--- src/rtl/axi4_lite_slave_regfile.sv ---
// ---------------------------------------------------------------------------
// axi4_lite_slave_regfile
//
// Generic AXI4-Lite slave register file. It holds DATA_DEPTH words of
// DATA_WIDTH bits, mapped from byte address BASE_ADDR upward. The read and
// write channels run independent FSMs, so a read and a write may be in
// flight at the same time.
//
// Ports:
//   ACLK, ARESETN          clock (rising edge); asynchronous active-low reset
//   S_AXI_AW*              write address channel (AWADDR, AWVALID, AWREADY)
//   S_AXI_W*               write data channel (WDATA, WSTRB, WVALID, WREADY)
//   S_AXI_B*               write response channel (BRESP, BVALID, BREADY)
//   S_AXI_AR*              read address channel (ARADDR, ARVALID, ARREADY)
//   S_AXI_R*               read data channel (RDATA, RRESP, RVALID, RREADY)
//   dbg_w_state_o          current write FSM state, for checkers
//   dbg_r_state_o          current read FSM state, for checkers
//
// Handshake rules: a transfer takes place on a rising ACLK edge where VALID
// and READY are both high. Every READY and VALID driven here comes straight
// from a flop. Once this slave raises BVALID or RVALID, it holds that signal
// and its payload unchanged until the matching READY is seen high.
// ---------------------------------------------------------------------------
module axi4_lite_slave_regfile #(
   parameter int unsigned              ADDRESS_WIDTH = 32,
   parameter int unsigned              DATA_WIDTH    = 32,
   parameter int unsigned              DATA_DEPTH    = 32,
   parameter logic [ADDRESS_WIDTH-1:0] BASE_ADDR     = '0
) (
   input  logic                      ACLK,
   input  logic                      ARESETN,
   input  logic [ADDRESS_WIDTH-1:0]  S_AXI_AWADDR,
   input  logic                      S_AXI_AWVALID,
   output logic                      S_AXI_AWREADY,
   input  logic [DATA_WIDTH-1:0]     S_AXI_WDATA,
   input  logic [DATA_WIDTH/8-1:0]   S_AXI_WSTRB,
   input  logic                      S_AXI_WVALID,
   output logic                      S_AXI_WREADY,
   output logic [1:0]                S_AXI_BRESP,
   output logic                      S_AXI_BVALID,
   input  logic                      S_AXI_BREADY,
   input  logic [ADDRESS_WIDTH-1:0]  S_AXI_ARADDR,
   input  logic                      S_AXI_ARVALID,
   output logic                      S_AXI_ARREADY,
   output logic [DATA_WIDTH-1:0]     S_AXI_RDATA,
   output logic [1:0]                S_AXI_RRESP,
   output logic                      S_AXI_RVALID,
   input  logic                      S_AXI_RREADY,
   output logic [1:0]                dbg_w_state_o,
   output logic                      dbg_r_state_o
);

   localparam int unsigned STRB_W = DATA_WIDTH / 8;
   localparam int unsigned LSB    = $clog2(STRB_W);
   localparam int unsigned IDX_W  = (DATA_DEPTH > 1) ? $clog2(DATA_DEPTH) : 1;
   localparam logic [1:0]  RESP_OKAY   = 2'b00;
   localparam logic [1:0]  RESP_SLVERR = 2'b10;

   typedef enum logic [1:0] {W_IDLE, W_WAIT_D, W_WAIT_A, W_RESP} w_state_e;
   typedef enum logic       {R_IDLE, R_DATA} r_state_e;

   w_state_e                  w_state_q, w_state_d;
   r_state_e                  r_state_q, r_state_d;
   logic                      awready_q, wready_q, bvalid_q;
   logic                      arready_q, rvalid_q;
   logic [1:0]                bresp_q, rresp_q;
   logic [DATA_WIDTH-1:0]     rdata_q;
   logic [ADDRESS_WIDTH-1:0]  awaddr_q;
   logic [DATA_WIDTH-1:0]     wdata_q;
   logic [STRB_W-1:0]         wstrb_q;
   logic [DATA_WIDTH-1:0]     mem_q [DATA_DEPTH];

   logic                      aw_hs, w_hs, ar_hs, commit;
   logic [ADDRESS_WIDTH-1:0]  wr_addr, wr_word, rd_word;
   logic [DATA_WIDTH-1:0]     wr_data;
   logic [STRB_W-1:0]         wr_strb;
   logic                      wr_hit, rd_hit;

   assign aw_hs = S_AXI_AWVALID & awready_q;
   assign w_hs  = S_AXI_WVALID  & wready_q;
   assign ar_hs = S_AXI_ARVALID & arready_q;

   // The final handshake may be on either channel. A handshake happening
   // this cycle takes its value from the bus; otherwise the latched copy is used.
   assign wr_addr = aw_hs ? S_AXI_AWADDR : awaddr_q;
   assign wr_data = w_hs  ? S_AXI_WDATA  : wdata_q;
   assign wr_strb = w_hs  ? S_AXI_WSTRB  : wstrb_q;

   // Word index = (addr - base) >> LSB. This drops the low alignment bits.
   // The subtraction wraps when addr < base, so that case is also rejected
   // explicitly.
   assign wr_word = (wr_addr - BASE_ADDR) >> LSB;
   assign rd_word = (S_AXI_ARADDR - BASE_ADDR) >> LSB;
   assign wr_hit  = (wr_addr >= BASE_ADDR) && (wr_word < ADDRESS_WIDTH'(DATA_DEPTH));
   assign rd_hit  = (S_AXI_ARADDR >= BASE_ADDR) && (rd_word < ADDRESS_WIDTH'(DATA_DEPTH));

   // ---------------- write FSM ----------------
   always_comb begin
      w_state_d = w_state_q;
      case (w_state_q)
         W_IDLE: begin
            if (aw_hs && w_hs) w_state_d = W_RESP;
            else if (aw_hs)    w_state_d = W_WAIT_D;
            else if (w_hs)     w_state_d = W_WAIT_A;
         end
         W_WAIT_D: if (w_hs)         w_state_d = W_RESP;
         W_WAIT_A: if (aw_hs)        w_state_d = W_RESP;
         W_RESP:   if (S_AXI_BREADY) w_state_d = W_IDLE;
         default:                    w_state_d = W_IDLE;
      endcase
   end

   assign commit = (w_state_d == W_RESP) && (w_state_q != W_RESP);

   always_ff @(posedge ACLK or negedge ARESETN) begin
      if (!ARESETN) begin
         w_state_q <= W_IDLE;
         awready_q <= 1'b0;
         wready_q  <= 1'b0;
         bvalid_q  <= 1'b0;
         bresp_q   <= RESP_OKAY;
         awaddr_q  <= '0;
         wdata_q   <= '0;
         wstrb_q   <= '0;
         for (int i = 0; i < int'(DATA_DEPTH); i++) mem_q[i] <= '0;
      end else begin
         w_state_q <= w_state_d;
         // The ready flags follow the next state. This keeps them registered
         // and holds them low for the first cycle after reset.
         awready_q <= (w_state_d == W_IDLE) || (w_state_d == W_WAIT_A);
         wready_q  <= (w_state_d == W_IDLE) || (w_state_d == W_WAIT_D);
         bvalid_q  <= (w_state_d == W_RESP);
         if (aw_hs) awaddr_q <= S_AXI_AWADDR;
         if (w_hs) begin
            wdata_q <= S_AXI_WDATA;
            wstrb_q <= S_AXI_WSTRB;
         end
         if (commit) begin
            bresp_q <= wr_hit ? RESP_OKAY : RESP_SLVERR;
            if (wr_hit) begin
               for (int k = 0; k < int'(STRB_W); k++) begin
                  if (wr_strb[k]) mem_q[wr_word[IDX_W-1:0]][8*k +: 8] <= wr_data[8*k +: 8];
               end
            end
         end
      end
   end

   // ---------------- read FSM ----------------
   always_comb begin
      r_state_d = r_state_q;
      case (r_state_q)
         R_IDLE:  if (ar_hs)        r_state_d = R_DATA;
         R_DATA:  if (S_AXI_RREADY) r_state_d = R_IDLE;
         default:                   r_state_d = R_IDLE;
      endcase
   end

   // Reads sample mem_q before this edge's write lands, so a read and a write
   // to the same word on the same edge return the old contents.
   always_ff @(posedge ACLK or negedge ARESETN) begin
      if (!ARESETN) begin
         r_state_q <= R_IDLE;
         arready_q <= 1'b0;
         rvalid_q  <= 1'b0;
         rdata_q   <= '0;
         rresp_q   <= RESP_OKAY;
      end else begin
         r_state_q <= r_state_d;
         arready_q <= (r_state_d == R_IDLE);
         rvalid_q  <= (r_state_d == R_DATA);
         if (ar_hs) begin
            rdata_q <= rd_hit ? mem_q[rd_word[IDX_W-1:0]] : '0;
            rresp_q <= rd_hit ? RESP_OKAY : RESP_SLVERR;
         end
      end
   end

   assign S_AXI_AWREADY = awready_q;
   assign S_AXI_WREADY  = wready_q;
   assign S_AXI_BVALID  = bvalid_q;
   assign S_AXI_BRESP   = bresp_q;
   assign S_AXI_ARREADY = arready_q;
   assign S_AXI_RVALID  = rvalid_q;
   assign S_AXI_RDATA   = rdata_q;
   assign S_AXI_RRESP   = rresp_q;
   assign dbg_w_state_o = w_state_q;
   assign dbg_r_state_o = r_state_q;

endmodule

--- config.mk ---
export PLATFORM = ihp-sg13g2
export DESIGN_NAME = axi4_lite_slave_regfile
export DESIGN_NICKNAME = d
export VERILOG_FILES = /design/src/rtl/axi4_lite_slave_regfile.sv
export SDC_FILE = /design/constraint.sdc
export NUM_CORES = 2
export LEC_CHECK = 0
export BUFFER_PORTS_ARGS = -buffer_cell sg13g2_buf_1
export CAP_MARGIN = 20
export CORE_MARGIN = 24
export CORE_UTILIZATION = 64
export CTS_BUF_LIST = sg13g2_buf_8 sg13g2_buf_16
export CTS_CLUSTER_SIZE = 5
export DETAILED_ROUTE_END_ITERATION = 12
export PLACE_DENSITY = 0.85
export REMOVE_ABC_BUFFERS = 1
export SETUP_SLACK_MARGIN = 0.1
export SLEW_MARGIN = 30
export SYNTH_ARGS = -nofsm -noshare
export SYNTH_HDL_FRONTEND = slang
export SYNTH_SLANG_ARGS = --single-unit
--- constraint.sdc ---
create_clock -name ACLK -period 2.45 [get_ports ACLK]
set_input_delay 0.1225 -clock ACLK [delete_from_list [all_inputs] [get_ports ACLK]]
set_output_delay 0.1225 -clock ACLK [all_outputs]
set_load 0.01 [all_outputs]
=== Word-level counts from Yosys, hierarchy flattened ===
Index checks and enable logic that the tools add are counted.

* Register bits: 1135
* Output and inout port bits: 44

* Order comparisons: 5
* Equality and inequality tests: 7
* Multiplexer cells: 41
* Bitwise operators: 7
* Reduce and logical (&&, ||, !) cells: 8

{| class="wikitable"
|+ Operators with widths
! operator !! count
|-
| $mux 1024 || 10
|-
| $bwmux 1024 || 4
|-
| $demux 32 s5 || 4
|-
| $mux 32 || 6
|-
| $bmux 32 s5 || 1
|-
| $lt 30x6->1 const B || 2
|-
| $mux 24 || 1
|-
| $mux 16 || 1
|-
| $mux 2 || 8
|-
| $ge 6x6->1 const B || 2
|-
| $not 5->6 || 2
|-
| $eq 2x2->1 const B || 4
|-
| $mux 8 || 1
|-
| $pmux 2 s4 || 1
|-
| $lt 6x1->1 const B || 1
|-
| $eq 2x1->1 const B || 2
|-
| $logic_not 2->1 || 2
|-
| $mux 4 || 1
|-
| $and 1x1->1 || 3
|-
| $logic_and 1x1->1 || 3
|-
| $logic_or 1x1->1 || 2
|-
| $mux 1 || 2
|-
| $ne 2x2->1 const B || 1
|-
| $not 1->1 || 2
|-
| other kinds (2) || 2
|}

=== Longest topological paths before layout ===
* Word-level depth: 21
* Depth in mapped cells: 12
* Mapped depth without buffers: 7

=== Worst setup path before layout ===
OpenSTA, ideal clock, no wires.

* Kind: register to register
* From: register awready_q, in the netlist S_AXI_AWREADY
* To: register mem_q[928] in the netlist's numbering
* Setup time: 0.118 ns
* Arrival: 1.346 ns
* Data required time: 2.332 ns
* Setup slack: 0.986 ns
* Cell stages (with the launch flop): 12
* Buffers on the path: 5
* Cell sequence: dfrbpq_1 -> nand2_1 -> buf_8 -> mux2_1 -> buf_1 -> and3_1 -> and4_1 -> buf_8 -> buf_16 -> nand2_2 -> buf_8 -> mux2_1

* Longest elaborated chain between the ends: 21
* Elaborated cells between the ends (all ways): 34

{| class="wikitable"
|+ RTL lines
! what !! RTL line !! source
|-
| from (decl) || 64 || <nowiki>logic awready_q, wready_q, bvalid_q;</nowiki>
|-
| from (signal assigned) || 130 || <nowiki>awready_q <= (w_state_d == W_IDLE) || (w_state_d == W_WAIT_A);</nowiki>
|-
| $and 1x1->1 * || 79 || <nowiki>assign aw_hs = S_AXI_AWVALID & awready_q;</nowiki>
|-
| $mux 32 || -- ||
|-
| $not 5->6 (implied by the code) || 142 || <nowiki>if (wr_strb[k]) mem_q[wr_word[IDX_W-1:0]][8*k +: 8] <= wr_data[8*k +: 8];</nowiki>
|-
| $ge 6x6->1 (implied by the code) or $lt 6x1->1 (tied branches) || 142 ||
|-
| $logic_and 1x1->1 (implied by the code) || 142 ||
|-
| $mux 8 (implied by the code) || 142 ||
|-
| $demux 32 s5 || 142 ||
|-
| $bwmux 1024 || 142 ||
|-
| [5 not listed] || -- ||
|-
| $mux 1024 || 140 || <nowiki>if (wr_hit) begin</nowiki>
|-
| $mux 1024 || 138 || <nowiki>if (commit) begin</nowiki>
|-
| $bwmux 1024 || 142 ||
|-
| $mux 1024 || 142 ||
|-
| $mux 1024 || 140 ||
|-
| $mux 1024 || 138 ||
|-
| $bwmux 1024 || 142 ||
|-
| $mux 1024 || 142 ||
|-
| to (signal, indexed assignment) || 142 ||
|-
| to (decl) || 71 || <nowiki>logic [DATA_WIDTH-1:0] mem_q [DATA_DEPTH];</nowiki>
|}

Mark *: on every way between the ends. The rest lies on a longest branch, timed or not. The select of a mux whose other input is x is not followed.
A chain may end at the register's enable or synchronous reset.

=== Worst setup path after layout ===
* From: input port S_AXI_AWADDR[25]
* To: register mem_q[303] in the netlist's numbering

* Longest elaborated chain between the ends: 3

{| class="wikitable"
|+ RTL lines
! what !! RTL line !! source
|-
| from (decl) || 32 || <nowiki>input logic [ADDRESS_WIDTH-1:0] S_AXI_AWADDR,</nowiki>
|-
| $mux 32 || -- ||
|-
| $lt 30x6->1 || 94 || <nowiki>assign wr_hit = (wr_addr >= BASE_ADDR) && (wr_word < ADDRESS_WIDTH'(DATA_DEPTH));</nowiki>
|-
| $reduce_and 2->1 (no line) || -- ||
|}

Every way passes these cells.

==> impl_metrics.ini <==
[grt]
grt_pass1_wl_um = 324000
grt-ovfl-total = 0
grt_max_degree = 17
first_global_vias = 36000
grt_usage_pct = 14.8
antenna_found_initial = 2

[timing]
tightestPinTransition_ns = 0.632
period_minus_slack_ns = 2.37
clock.fmax_mhz = 423
finalHoldViolCount = 0
rsz0062_at_grt = yes
setup_viol = 0
layout_setup_ws_ns = 0.0842
tns_ns = 0
max_slew_margin_pct = 74.8
clock_skew_ns = 0.0140
finalCritPeriodShare_pct = 96.6
drv_slew = 0
drv_fanout = 1

[synth]
synth_xor_area_share_pct = 0
synth_area_per_cell_sq_um = 27.3
synthTopCellsByArea = dfrbpq_1 (57%), mux2_1 (20%), mux4_1 (10%)
ys.warnings.count = 1
synth.ff_latch_count = 1131
synthMuxAreaShare_pct = 30.3
synth_comb_area_leader = multiplexers
synthCells = 3558
ys_seq_area_share_pct = 57.0
synth_top_cell_area_share_pct = 57.0
yosys.area_share.simple_pct = 5.41
ys.flop_type = dfrbpq_1
yosysTopAreaCell = dfrbpq_1
synth_compound_area_share_pct = 1.25
syn_area_sq_mm = 0.0972
synth_cell_types = 35

[floorplan]
design.die.area_sq_mm = 0.192
die_w_um = 438
start_util_pct = 64.7
coreArea_sq_mm = 0.150
io_pins = 151
row_count = 102
fp.dieH_um = 438
taps = 0

[critical_path]
worstPathRequired_ns = 2.74
cp-start-kind = input pin
crit_fanout = 8
r2r_cells = 8
cp-endpoint = mem_q[303]$_DFFE_PN0P_
reg2reg_from = S_AXI_AWREADY$_DFF_PN0_
worst_r2r_endpoint = mem_q[303]$_DFFE_PN0P_
cp.arrival_ns = 2.66
crit_start = S_AXI_AWADDR[25]
r2r_slack_ns = 0.10
critPathCaptureType = flip-flop
path_class = in2reg

[placement]
numPlacedInstances = 3935
place_ws_ns = 0.153
dpl.hpwl_um = 136000
gp_congestion = 0.479
port_buffers = 144

[clock_network]
cts_tree = built
cts_buffers = 308
clock-sinks = 1131
clk_path_buf_depth = 4
path_clk_slew_ns = 0.02
cts-root-buf = buf_16
htree_levels = 6
clock_latency_ns = 0.42

[route]
drc = 0
viasPerCell = 8.26
wl_per_cell_um = 52.6
ant_nets = 0
drt-total-wl_um = 229000
vias = 36000
drtIter0Drc = 3378
first_pass_iters = 5

[layout]
utilization_pct = 76.2
final_common_cell = dfrbpq_1
final_nets = 4429
multiInputGateArea_sq_mm = 0.0360
seq_area_sq_mm = 0.0554
layout-drive-gt1-share_pct = 14.7
fin_cells = 4351
antennaDiodeCount = 0
mostFrequentLayoutCells = dfrbpq_1 (1131), mux2_1 (1064), buf_1 (657)
area_growth_pct = 17.7
fillers = 4458

[run]
drv_cap = 0

[hold_path]
hp-class = in2reg

[pwr]
power.density_mw_per_mm2 = 517
peakVddDrop_v = 0.0117
p_leak_nw = 3470

[run_status]
violations = max-fanout violations
status = finished with violations
area by class of cell:
type / instances / area share, %
Sequential cell: 1131 / 48.5
Multi-Input combinational cell: 2003 / 31.4
Clock buffer: 338 / 13.4
Timing Repair Buffer: 837 / 6.50
Inverter: 39 / 0.187
Tie cell: 2 / 0.0127
Clock inverter: 1 / 0.00476
registers in the layout, indices dropped and copies added, names as in the netlist:
register / flops
awaddr_q: 30
S_AXI_ARREADY: 1
wdata_q: 32
S_AXI_BRESP: 1
mem_q: 1024
S_AXI_BVALID: 1
dbg_w_state_o: 2
wstrb_q: 4
S_AXI_WREADY: 1
S_AXI_AWREADY: 1
S_AXI_RDATA: 32
S_AXI_RRESP: 1
S_AXI_RVALID: 1
synth_stat cells (3+ instances only):
master and number:
dfrbpq_1 1131, nor2_1 33, nor2b_1 13, and4_1 4
inv_1 38, a21oi_1 40, nand2_2 121, buf_2 57
nor3_1 9, and2_1 55, o21ai_1 36, or2_1 28
a221oi_1 21, buf_1 162, and3_1 7, nor2_2 31
nand2_1 89, nand4_1 33, nand3b_1 3, buf_8 128
mux4_1 266, nor4_1 15, a22oi_1 18, mux2_1 1064
nand2b_1 67, buf_4 25, buf_16 12, nand3_1 45
worst min path at each step:
stage / start / end / slack [ns] / depth (start not counted)
after floorplan: ARESETN / S_AXI_ARREADY$_DFF_PN0_ / 0.22 / 0
after global placement: S_AXI_RDATA[13]$_DFFE_PN0P_ / S_AXI_RDATA[13]$_DFFE_PN0P_ / 0.27 / 2
after detailed placement: S_AXI_RDATA[5]$_DFFE_PN0P_ / S_AXI_RDATA[5]$_DFFE_PN0P_ / 0.27 / 2
after CTS: S_AXI_WVALID / wstrb_q[2]$_DFF_PN0_ / 0.007 / 3
after global routing: S_AXI_WDATA[11] / wdata_q[11]$_DFF_PN0_ / 0.005 / 4
final: S_AXI_WDATA[24] / wdata_q[24]$_DFF_PN0_ / 0.08 / 4
what timing repair did:
action	in CTS	in global routing
hold endpoints to repair	48	0
cloned	0	0
resized for setup	0	15
pin swaps	2	13
endpoints found under the setup margin	17	780
hold buffers	45	0
setup buffers	6	26
through the flow:
step,cell area [sq um],power [mW],hold WS (ns)
2_1_floorplan,91500,28.2,0.220
3_3_place_gp,97600,30.8,0.272
3_5_place_dp,97600,30.9,0.274
4_1_cts,114000,58.4,0.00744
5_1_grt,114000,60.0,0.00470
6_report,114000,59.1,0.0841
where the power goes:
part	internal [mW]	switching (mW)
Sequential	25.8	0.219
Clock	20.0	7.75
Combinational	1.55	3.76
Total	47.3	11.7
logic make-up after synthesis:
| family | Yosys count |
|---|---|
| AO/OA/AOI/OAI | 117 |
| buffers and inverters | 423 |
| flip-flops | 1131 |
| multiplexers | 1330 |
| other | 1 |
| AND/OR/NAND/NOR | 556 |
worst max-delay path, cell delays in order:
cell           delay, ns
dlygate4sd3_1       0.37
buf_1               0.09
nor4_1              0.25
nand3_1             0.18
a221oi_1            0.40
and4_2              0.43
buf_8               0.15
buf_1               0.16
nand2_2             0.28
mux2_1              0.22
per-layer routing:
| layer | part of all wire, % | up-vias | global-route usage (%) | wire length (um) |
|---|---|---|---|---|
| Metal1 | - | 15600 | - | - |
| Metal5 | 0.24 | - | 0.0142 | 545 |
| Metal2 | 50 | 18100 | 37.4 | 115000 |
| Metal4 | 8.9 | 74 | 1.84 | 20300 |
| Metal3 | 41 | 2084 | 21.8 | 93000 |
No activity file was read; power rests on OpenSTA's default activity.
